**src/rtl/wired_bus_arb_pkg.sv**
```systemverilog
// Shared types and helpers for the wired-bus round-robin arbiter.
// Holds the FSM state encoding and the multi-driver detection helper.
package wired_bus_arb_pkg;

  typedef enum logic [1:0] {
    IDLE       = 2'd0,
    GRANT      = 2'd1,
    TURNAROUND = 2'd2
  } arb_state_t;

  // True when more than one bit is set: clearing the lowest set bit leaves something behind.
  function automatic logic popcount_gt1(input logic [15:0] v);
    return (v & (v - 16'd1)) != 16'd0;
  endfunction

endpackage

```
**src/rtl/wired_bus_arbiter_rr_pick.sv**
```systemverilog
// Combinational round-robin picker: first set request searching upward from last+1, wrapping.
// Shared by the IDLE and end-of-turnaround decisions.
module rr_pick #(
  parameter int N_REQ = 4,
  localparam int ID_W = $clog2(N_REQ)
) (
  input  logic [N_REQ-1:0] req,
  input  logic [ID_W-1:0]  last,
  output logic             valid,
  output logic [ID_W-1:0]  winner
);

  logic [ID_W-1:0] sel;

  // Walk from the farthest candidate to the nearest so the nearest hit overrides.
  always_comb begin
    valid  = 1'b0;
    winner = '0;
    sel    = '0;
    for (int i = N_REQ; i >= 1; i--) begin
      sel = ID_W'((int'(last) + i) % N_REQ);
      if (req[sel]) begin
        valid  = 1'b1;
        winner = sel;
      end
    end
  end

endmodule

```
**src/rtl/wired_bus_arbiter.sv**
```systemverilog
// Round-robin owner arbiter for a shared wired (trior/wand) net bundle, with turnaround
// gaps, bounded tenure under contention and sticky drive-contention monitoring.
module wired_bus_arbiter
  import wired_bus_arb_pkg::*;
#(
  parameter int N_REQ    = 4,
  parameter int MAX_HOLD = 8,
  parameter int TA_CYC   = 1,
  localparam int ID_W    = $clog2(N_REQ)
) (
  input  logic             clk,
  input  logic             rst_n,
  input  logic [N_REQ-1:0] req,
  input  logic [N_REQ-1:0] drv_en,
  input  logic             clr_err,
  output logic [N_REQ-1:0] gnt,
  output logic [ID_W-1:0]  owner_id,
  output logic             bus_busy,
  output logic             preempt,
  output logic             err_contention,
  output logic [1:0]       dbg_state
);

  localparam int TEN_W = $clog2(MAX_HOLD);
  localparam int TA_W  = (TA_CYC > 1) ? $clog2(TA_CYC) : 1;
  localparam logic [TEN_W-1:0] TEN_MAX = TEN_W'(MAX_HOLD - 1);
  localparam logic [TA_W-1:0]  TA_LAST = TA_W'(TA_CYC - 1);

  arb_state_t       state_q, state_d;
  logic [N_REQ-1:0] gnt_q, gnt_d;
  logic [ID_W-1:0]  owner_q, owner_d;
  logic [TEN_W-1:0] tenure_q, tenure_d;
  logic [TA_W-1:0]  ta_q, ta_d;
  logic             preempt_q, preempt_d;
  logic             err_q, err_d;

  logic             pick_valid;
  logic [ID_W-1:0]  pick_idx;
  logic             owner_req;
  logic             other_req;
  logic             contention;

  rr_pick #(.N_REQ(N_REQ)) u_pick (
    .req    (req),
    .last   (owner_q),
    .valid  (pick_valid),
    .winner (pick_idx)
  );

  assign owner_req  = req[owner_q];
  assign other_req  = |(req & ~gnt_q);
  assign contention = popcount_gt1(16'(drv_en)) || (|(drv_en & ~gnt_q));

  always_comb begin
    state_d   = state_q;
    gnt_d     = gnt_q;
    owner_d   = owner_q;
    tenure_d  = tenure_q;
    ta_d      = ta_q;
    preempt_d = 1'b0;
    err_d     = contention || (err_q && !clr_err);
    case (state_q)
      IDLE: begin
        if (pick_valid) begin
          state_d  = GRANT;
          gnt_d    = N_REQ'(1) << pick_idx;
          owner_d  = pick_idx;
          tenure_d = '0;
        end
      end
      GRANT: begin
        // A voluntary drop wins over a same-cycle tenure expiry, so no preempt then.
        if (!owner_req) begin
          state_d = TURNAROUND;
          gnt_d   = '0;
          ta_d    = '0;
        end else if (tenure_q == TEN_MAX && other_req) begin
          state_d   = TURNAROUND;
          gnt_d     = '0;
          ta_d      = '0;
          preempt_d = 1'b1;
        end else if (tenure_q != TEN_MAX) begin
          tenure_d = tenure_q + 1'b1;
        end
      end
      TURNAROUND: begin
        if (ta_q == TA_LAST) begin
          if (pick_valid) begin
            state_d  = GRANT;
            gnt_d    = N_REQ'(1) << pick_idx;
            owner_d  = pick_idx;
            tenure_d = '0;
          end else begin
            state_d = IDLE;
          end
        end else begin
          ta_d = ta_q + 1'b1;
        end
      end
      default: begin
        state_d = IDLE;
        gnt_d   = '0;
      end
    endcase
  end

  always_ff @(posedge clk or negedge rst_n) begin
    if (!rst_n) begin
      state_q   <= IDLE;
      gnt_q     <= '0;
      owner_q   <= ID_W'(N_REQ - 1);
      tenure_q  <= '0;
      ta_q      <= '0;
      preempt_q <= 1'b0;
      err_q     <= 1'b0;
    end else begin
      state_q   <= state_d;
      gnt_q     <= gnt_d;
      owner_q   <= owner_d;
      tenure_q  <= tenure_d;
      ta_q      <= ta_d;
      preempt_q <= preempt_d;
      err_q     <= err_d;
    end
  end

  assign gnt            = gnt_q;
  assign owner_id       = owner_q;
  assign bus_busy       = |gnt_q;
  assign preempt        = preempt_q;
  assign err_contention = err_q;
  assign dbg_state      = state_q;

endmodule

```
**config.mk**
```make
export PLATFORM = asap7
export DESIGN_NAME = wired_bus_arbiter
export DESIGN_NICKNAME = d
export VERILOG_FILES = /design/src/rtl/wired_bus_arb_pkg.sv /design/src/rtl/wired_bus_arbiter_rr_pick.sv /design/src/rtl/wired_bus_arbiter.sv
export SDC_FILE = /design/constraint.sdc
export NUM_CORES = 1
export LEC_CHECK = 0
export ABC_AREA = 1
export BUFFER_PORTS_ARGS = -buffer_cell BUFx2_ASAP7_75t_R
export CORE_ASPECT_RATIO = 0.5
export CORE_UTILIZATION = 40
export CORNER = BC
export DETAILED_ROUTE_END_ITERATION = 10
export PLACE_DENSITY = 0.66
export SETUP_SLACK_MARGIN = 5.0
export SLEW_MARGIN = 10
export SYNTH_ARGS = -nofsm -noshare
export SYNTH_HDL_FRONTEND = slang
export SYNTH_HIERARCHICAL = 1
export SYNTH_MINIMUM_KEEP_SIZE = 0
export SYNTH_SLANG_ARGS = --single-unit
```
**constraint.sdc**
```tcl
# times in ps, capacitances in fF
create_clock -name clk -period 300 [get_ports clk]
set_input_delay 0 -clock clk [delete_from_list [all_inputs] [get_ports clk]]
set_output_delay 0 -clock clk [all_outputs]
set_load 10 [all_outputs]
```
==> results.toml, run 1 <==
[run_status]
status = "complete, no violations"

[route]
vias = 1355
drc = 0
drt-pass1-iter-count = 3
wire_per_inst_um = 1.37
drtIter0Drc = 32
routed_via_density = 5.60
drtAntennaViolNets = 0
routed_wl_um = 331

[clock_network]
cts-htree-levels = 1
clkTransAtPathRegs_ps = 17
cts_resized = 0
clk_latency_ps = 30
clockRootBuffer = "BUFx2"
cts_buffer_depth = 2
cts_buffers = 3
clock-sinks = 13
cts_tree = "done"

[die]
initial_core_util = 0.432
die_y_um = 6.92
die_x_um = 11.8
io_pins = 22
core_area_um2 = 44.9
dieArea_um2 = 81.9
num_rows = 17

[job]
maxCapViolations = 0

[logic_synthesis]
synthCells = 167
async_flop_share = 1.00
yosysWarnings = 33
ys_ff_latch = 13
synth_area_per_cell_um2 = 0.116
synth_cell_types = 27
synth_top_flop_cell = "DFFASRHQNx1"
yosysSeqAreaShare = 0.255
syn_area_um2 = 19.4

[finish]
final_common_cell = "NAND2x1"
diodes = 0
fin_nets = 220
seqCellArea_um2 = 4.93
drive_above_1_share = 0.274
multi_input_area_um2 = 12.2
fill_cells = 250
fin_cells = 242
final_cell_mix = "41 x NAND2x1, 31 x BUFx2, 26 x INVx1"
area_growth_pct = 17.2
fin_util = 0.506

[place]
dp.cells = 232
io_buffers = 21
place_congestion = 0.531
dp_hpwl_um = 281

[worst_setup_path]
path_class = "flop to flop"
path_max_fanout = 12
crit_required_ps = 326
end_kind = "flop"
cp.arrival_ps = 300
ff2ff_path_depth = 12
cp-start-kind = "flop"

[grt]
grt-busiest-layer = "M2"
grt_pass1_wl_um = 577
grt_use_m2 = 0.132
grt_usage = 0.0545
first_global_vias = 1314
use_m4 = 0.0190
grt_util_m3 = 0.0985
overflow = 0
grt_start_max_net_pins = 14

[timing]
max_freq_mhz = 3650
rsz0062_at_grt = "no"
clock-skew-final_ps = 2.10
setup_violations = 0
worst_slew_pin_slew_ps = 67.5
fin_crit_sh = 0.914
finalCriticalPeriod_ps = 274
hold_viol = 0
setup_tns_ps = 0
final-max-slew-violation-count = 0
slew_headroom = 0.789

[pwr]
switchingPower_w = 0.000422
p_int_w = 0.000298
leakagePower_nw = 12.4
p_seq_frac = 0.169
clkPwrFrac = 0.053
p_sw_frac = 0.586
max-vdd-ir-drop_mv = 6.86
comb_power_share = 0.778
power.density_mw_per_mm2 = 31700

[hold_path]
hold_depth = 4
hp-class = "input port to flop"
## power by group through the flow
stage / registers [W] / clock network (W) / logic, W
final: 0.000121 / 0.0000384 / 0.000560
after detailed placement: 0.000123 / 0 / 0.000561
after global placement: 0.000123 / 0 / 0.000558
after global routing: 0.000123 / 0.0000413 / 0.000586
after CTS: 0.000121 / 0.0000396 / 0.000563
after floorplan: 0.000106 / 0 / 0.000535
## cell usage after synthesis, types with 4 or more instances
cell         instances  area (µm²)
OAI21x1             12        1.40
NOR2x1              16        1.40
NAND2x1             41        3.59
NAND3x1              4       0.642
INVx2                5       0.292
AOI21x1             11        1.28
AND2x2               4       0.350
INVx1               26        1.14
AND3x1               7       0.612
NOR2x2               4       0.583
DFFASRHQNx1         13        4.93
## worst max-delay path: stages, from the launching register on
cell and delay, ps:
DFFASRHQNx1 70, INVx8 12, BUFx3 26, NAND2x1 19
NAND2x1 8, OR2x2 17, OR4x1 31, AND2x2 19
INVx1 14, AND2x4 21, INVx2 10, NAND3x1 12
NAND2x1 7
## path summary, 6_finish.rpt
path,start,end,slack (ps)
hold / removal,clr_err,err_contention$_DFF_PN0_,3
setup reg to reg,owner_id[0]$_DFFE_PN1P_,tenure_q[0]$_DFFE_PN0P_,26
min in group asynchronous,rst_n,gnt[3]$_DFFE_PN0P_,7
setup / recovery,owner_id[0]$_DFFE_PN1P_,tenure_q[0]$_DFFE_PN0P_,26
max in group asynchronous,rst_n,owner_id[0]$_DFFE_PN1P_,266
hold reg to reg,tenure_q[2]$_DFFE_PN0P_,tenure_q[2]$_DFFE_PN0P_,53
## layer usage
layer	up-vias	routed length (µm)
M1	581	-
M2	710	142
M3	45	156
M4	19	16
M5	0	15
M6	0	0
M7	-	0
## cells by family (layout without fill, tap and decap cells)
family	count (synthesis)	in the layout	share of synthesized area
flip-flops	13	13	0.255
XOR/XNOR	3	3	0.0248
buffers and inverters	36	65	0.112
AO/OA/AOI/OAI	29	29	0.173
AND/OR/NAND/NOR	85	85	0.433
other	1	13	0.00226
## per-stage QoR
| stage | instance area [µm²] | total power, W | hold slack [ps] | worst slack [ps] |
|---|---|---|---|---|
| after floorplan | 19.9 | 0.000641 | -25.8 | 54.9 |
| after global placement | 22.0 | 0.000681 | 4.50 | 34.6 |
| after detailed placement | 22.0 | 0.000684 | 4.26 | 32.2 |
| after CTS | 22.7 | 0.000724 | 1.67 | 28.0 |
| after global routing | 22.7 | 0.000751 | 2.53 | 18.4 |
| final | 22.7 | 0.000720 | 2.66 | 25.9 |
## registers in the layout, indices dropped and copies added, names as in the netlist
signal          flops
err_contention      1
tenure_q            3
owner_id            2
gnt                 4
dbg_state           2
preempt             1
## repair_timing
| action | in CTS | in global routing |
|---|---|---|
| setup buffers | 0 | 0 |
| hold buffers | 6 | 0 |
| hold endpoints to repair | 14 | 0 |
## final cells by class
| cell class | instances | share of cell area |
|---|---|---|
| repair buffers | 28 | 0.0906 |
| multi-input cells | 117 | 0.538 |
| clock buffers | 4 | 0.0128 |
| tie cells | 13 | 0.0250 |
| flip-flops and latches | 13 | 0.217 |
| inverters | 33 | 0.0726 |
| well taps | 34 | 0.0437 |
Note: power is estimated with default switching activity, not from simulation.
==> run 2: changes to the inputs <==
SETUP_SLACK_MARGIN = 30.0   (was 5.0)
==> results.toml, run 2 (same netlist as run 1, synthesis figures left out) <==
[timing]
max_freq_mhz = 3810
fin_crit_sh = 0.874
setup_violations = 0
setup_tns_ps = 0
worst_slew_pin_slew_ps = 64.1
fin_hold_ws_ps = 2.78
hold_viol = 0
clock-skew-final_ps = 2.08
final-max-slew-violation-count = 0
slew_headroom = 0.800
rsz0062_at_grt = "no"
finalCriticalPeriod_ps = 262

[clock_network]
clock-sinks = 13
cts_resized = 0
clk_latency_ps = 30
cts_tree = "done"
clockRootBuffer = "BUFx2"
cts_buffers = 3
cts_buffer_depth = 2
cts-htree-levels = 1
clkTransAtPathRegs_ps = 17

[die]
dieArea_um2 = 81.9
die_x_um = 11.8
initial_core_util = 0.432
num_rows = 17
io_pins = 22
die_y_um = 6.92
core_area_um2 = 44.9

[worst_setup_path]
path_max_fanout = 12
cp.arrival_ps = 288
ff2ff_path_depth = 12
cp-start-kind = "flop"
slowest_stage = "DFFASRHQNx1"
slowest_delay_ps = 60
end_kind = "flop"
path_cells = "INVx8 > BUFx3 > NAND2x1 > NAND2x1 > OR2x2 > OR4x1 > AND2x2 > INVx1 > AND2x4 > INVx2 > NAND3x1 > NAND2x1"
path_class = "flop to flop"
crit_required_ps = 326
path_common_cell = "NAND2x1"

[route]
routed.top_layer = "M5"
drc = 0
routed_wl_um = 334
routed_via_density = 5.64
vias = 1370
routed-wl-m3_um = 157
drt-pass1-iter-count = 3
wire_per_inst_um = 1.37
wl_m2_um = 143
routed-wl-m4_um = 18
drtIter0Drc = 32
drtAntennaViolNets = 0

[pwr]
max-vdd-ir-drop_mv = 6.89
leakagePower_nw = 12.5
power.density_mw_per_mm2 = 31800

[place]
place_congestion = 0.531
placed_area_um2 = 22.0
dp_hpwl_um = 281
io_buffers = 21

[finish]
diodes = 0
fin_nets = 221
final_common_cell = "NAND2x1"
fill_cells = 250
area_growth_pct = 17.7
drive_above_1_share = 0.278
stdcell_area_um2 = 22.8
final_cell_mix = "41 x NAND2x1, 31 x BUFx2, 26 x INVx1"
largest_reg_flops = 4

[job]
maxCapViolations = 0

[hold_path]
hold_depth = 4
hp-class = "input port to flop"

[grt]
grt_pass1_wl_um = 579
grt_start_max_net_pins = 14
first_global_vias = 1320
overflow = 0
grt_usage = 0.0547

[run_status]
status = "complete, no violations"
==> run 2: area by class of cell <==
cell class	instances	area (µm²)	share of cell area
clock buffer	4	0.292	0.0128
inverter	33	1.65	0.0723
multi-input combinational	117	12.2	0.536
sequential	13	4.93	0.216
tap	34	0.991	0.0435
tie	13	0.569	0.0250
timing repair buffer	29	2.14	0.0941
==> run 2: repair_timing <==
action,4_1_cts,5_1_grt
setup buffers,1,0
setup endpoints to repair,4,0
hold endpoints to repair,14,0
hold buffers,6,0
==> run 2: path summary, 6_finish.rpt <==
| check | slack [ps] | startpoint | endpoint |
|---|---|---|---|
| min in group asynchronous | 7 | rst_n | gnt[3]$_DFFE_PN0P_ |
| hold / removal | 3 | clr_err | err_contention$_DFF_PN0_ |
| setup / recovery | 38 | owner_id[0]$_DFFE_PN1P_ | tenure_q[0]$_DFFE_PN0P_ |
| setup reg to reg | 38 | owner_id[0]$_DFFE_PN1P_ | tenure_q[0]$_DFFE_PN0P_ |
| hold reg to reg | 53 | tenure_q[2]$_DFFE_PN0P_ | tenure_q[2]$_DFFE_PN0P_ |
| max in group asynchronous | 266 | rst_n | owner_id[0]$_DFFE_PN1P_ |
==> run 2: routing by layer <==
| metal | GRT usage | up-vias |
|---|---|---|
| M2 | 0.132 | 714 |
| M4 | 0.0190 | 19 |
| M6 | 0 | 0 |
| M7 | 0 | - |
| M1 | - | 583 |
| M3 | 0.0992 | 54 |
| M5 | 0.0181 | 0 |
==> run 2: where the power goes <==
group / leakage [nW] / switching (W) / internal [W]
Clock: 0.174 / 0.0000207 / 0.0000177
Sequential: 1.42 / 0.0000327 / 0.0000858
Combinational: 10.9 / 0.000370 / 0.000197
==> run 2: stage by stage <==
stage | utilization | setup WS, ps | total power, W | std cells
final | 0.508 | 37.8 | 0.000724 | 243
after global placement | 0.490 | 34.6 | 0.000681 | 232
after global routing | 0.508 | 31.4 | 0.000754 | 243
after detailed placement | 0.490 | 32.2 | 0.000684 | 232
after CTS | 0.508 | 40.4 | 0.000727 | 243
after floorplan | - | 54.9 | 0.000641 | 179
==> run 2: critical path: cells and delay by family, from the launching register on <==
family        cells  cell delay (ps)
simple gates      8              134
buf+inv           4               60
flops             1               60
==> run 3: changes to the inputs <==
MAX_ROUTING_LAYER = M5   (was unset)
==> results.toml, run 3 (same netlist as run 1, synthesis figures left out) <==
[run_status]
status = "complete, no violations"

[clock_network]
cts_buffers = 3
clock-sinks = 13
cts_tree = "done"
clkTransAtPathRegs_ps = 18
cts_buffer_depth = 2
clockRootBuffer = "BUFx2"
clk_latency_ps = 31
cts-htree-levels = 1

[worst_setup_path]
crit_family = "simple AND/OR/NAND/NOR gates"
slowest_stage = "DFFASRHQNx1"
slowest_delay_ps = 60
cp_num_cells = 12
path_max_fanout = 7
end_kind = "flop"
path_cells = "INVx8 > INVx1 > NAND2x1 > NAND2x1 > OR2x2 > OR4x1 > AND2x2 > INVx1 > AND2x4 > INVx2 > NAND3x1 > NAND2x1"
cp-start-kind = "flop"
crit_required_ps = 327
cp.arrival_ps = 287
path_class = "flop to flop"
cp_num_buf_inv = 4
path_common_cell = "NAND2x1"
ff2ff_path_depth = 12

[place]
dp_hpwl_um = 288
place_congestion = 0.591
io_buffers = 21

[finish]
fin_nets = 221
seqCellArea_um2 = 4.93
area_growth_pct = 17.8
final_common_cell = "NAND2x1"
largest_reg_flops = 4
multi_input_area_um2 = 12.2
fill_cells = 257
drive_above_1_share = 0.278
diodes = 0
final_cell_mix = "41 x NAND2x1, 31 x BUFx2, 26 x INVx1"
fin_util = 0.509

[timing]
finalCriticalPeriod_ps = 260
rsz0062_at_grt = "no"
max_freq_mhz = 3840
fin_crit_sh = 0.867
setup_tns_ps = 0
slew_headroom = 0.799
setup_violations = 0
clock-skew-final_ps = 2.08
final-max-slew-violation-count = 0
hold_viol = 0
worst_slew_pin_slew_ps = 64.2

[grt]
grt_usage = 0.0723
first_global_vias = 1346
overflow = 0
grt_start_max_net_pins = 14
grt_pass1_wl_um = 593

[pwr]
power.density_mw_per_mm2 = 31800
max-vdd-ir-drop_mv = 6.90
leakagePower_nw = 12.5

[route]
wire_per_inst_um = 1.40
routed_via_density = 5.81
drtIter0Drc = 31
vias = 1411
drtAntennaViolNets = 0
routed_wl_um = 341
drc = 0
drt-pass1-iter-count = 3

[die]
core_area_um2 = 44.9
initial_core_util = 0.432
die_y_um = 6.92
dieArea_um2 = 81.9
num_rows = 17
die_x_um = 11.8
io_pins = 22

[hold_path]
hold_depth = 4
hp-class = "input port to flop"

[job]
maxCapViolations = 0
-- run 3: changes by cell type in the layout (fill, tap and decap cells not counted) --
cell | before | now
BUFx3 | 2 | 1
BUFx4f | 0 | 1
-- run 3: timing repair --
| action | CTS | global route |
|---|---|---|
| hold endpoints to repair | 14 | 0 |
| endpoints found under the setup margin | 4 | 1 |
| setup buffers | 1 | 0 |
| gates resized for setup | 0 | 1 |
| hold buffers | 6 | 0 |
-- run 3: per-stage QoR --
stage               setup WS [ps]  instance area, µm²  hold slack, ps  total power [W]  cells
floorplan                    54.9                19.9           -25.8         0.000641    179
global placement             34.7                22.0            4.44         0.000681    232
detailed placement           29.8                22.0            4.51         0.000685    232
CTS                          38.4                22.8            1.92         0.000729    243
global route                 31.0                22.8            2.06         0.000756    243
finish                       39.9                22.8            2.31         0.000726    243
-- run 3: area by class of cell --
cell class	instances	area share
clock buffers	4	0.0128
well taps	34	0.0435
repair buffers	29	0.0952
tie cells	13	0.0249
flip-flops and latches	13	0.216
multi-input cells	117	0.535
inverters	33	0.0722
-- run 3: path summary, 6_finish.rpt --
check	startpoint	to	slack [ps]
min in group asynchronous	rst_n	gnt[3]$_DFFE_PN0P_	7
worst max register to register	owner_id[0]$_DFFE_PN1P_	tenure_q[1]$_DFFE_PN0P_	40
worst min-delay path	clr_err	err_contention$_DFF_PN0_	2
max in group asynchronous	rst_n	owner_id[0]$_DFFE_PN1P_	266
worst min register to register	tenure_q[2]$_DFFE_PN0P_	tenure_q[2]$_DFFE_PN0P_	53
worst max-delay path	owner_id[0]$_DFFE_PN1P_	tenure_q[1]$_DFFE_PN0P_	40
-- run 3: routing by layer --
metal	vias up	track usage	wire length, µm
M7	-	-	0
M6	0	-	0
M5	0	0.0201	16
M4	19	0.0150	14
M3	49	0.105	165
M2	760	0.132	145
M1	583	-	-
-- run 3: worst register-to-register path: stages (launching register included) --
cell         delay (ps)
DFFASRHQNx1          60
INVx8                14
INVx1                18
NAND2x1              17
NAND2x1              12
OR2x2                19
OR4x1                31
AND2x2               19
INVx1                14
AND2x4               21
INVx2                11
NAND3x1              12
NAND2x1               8
-- run 3: power by group --
part	internal (W)	leakage (nW)	switching (W)
sequential	0.0000858	1.42	0.0000327
combinational	0.000198	10.9	0.000371
clock	0.0000177	0.174	0.0000213
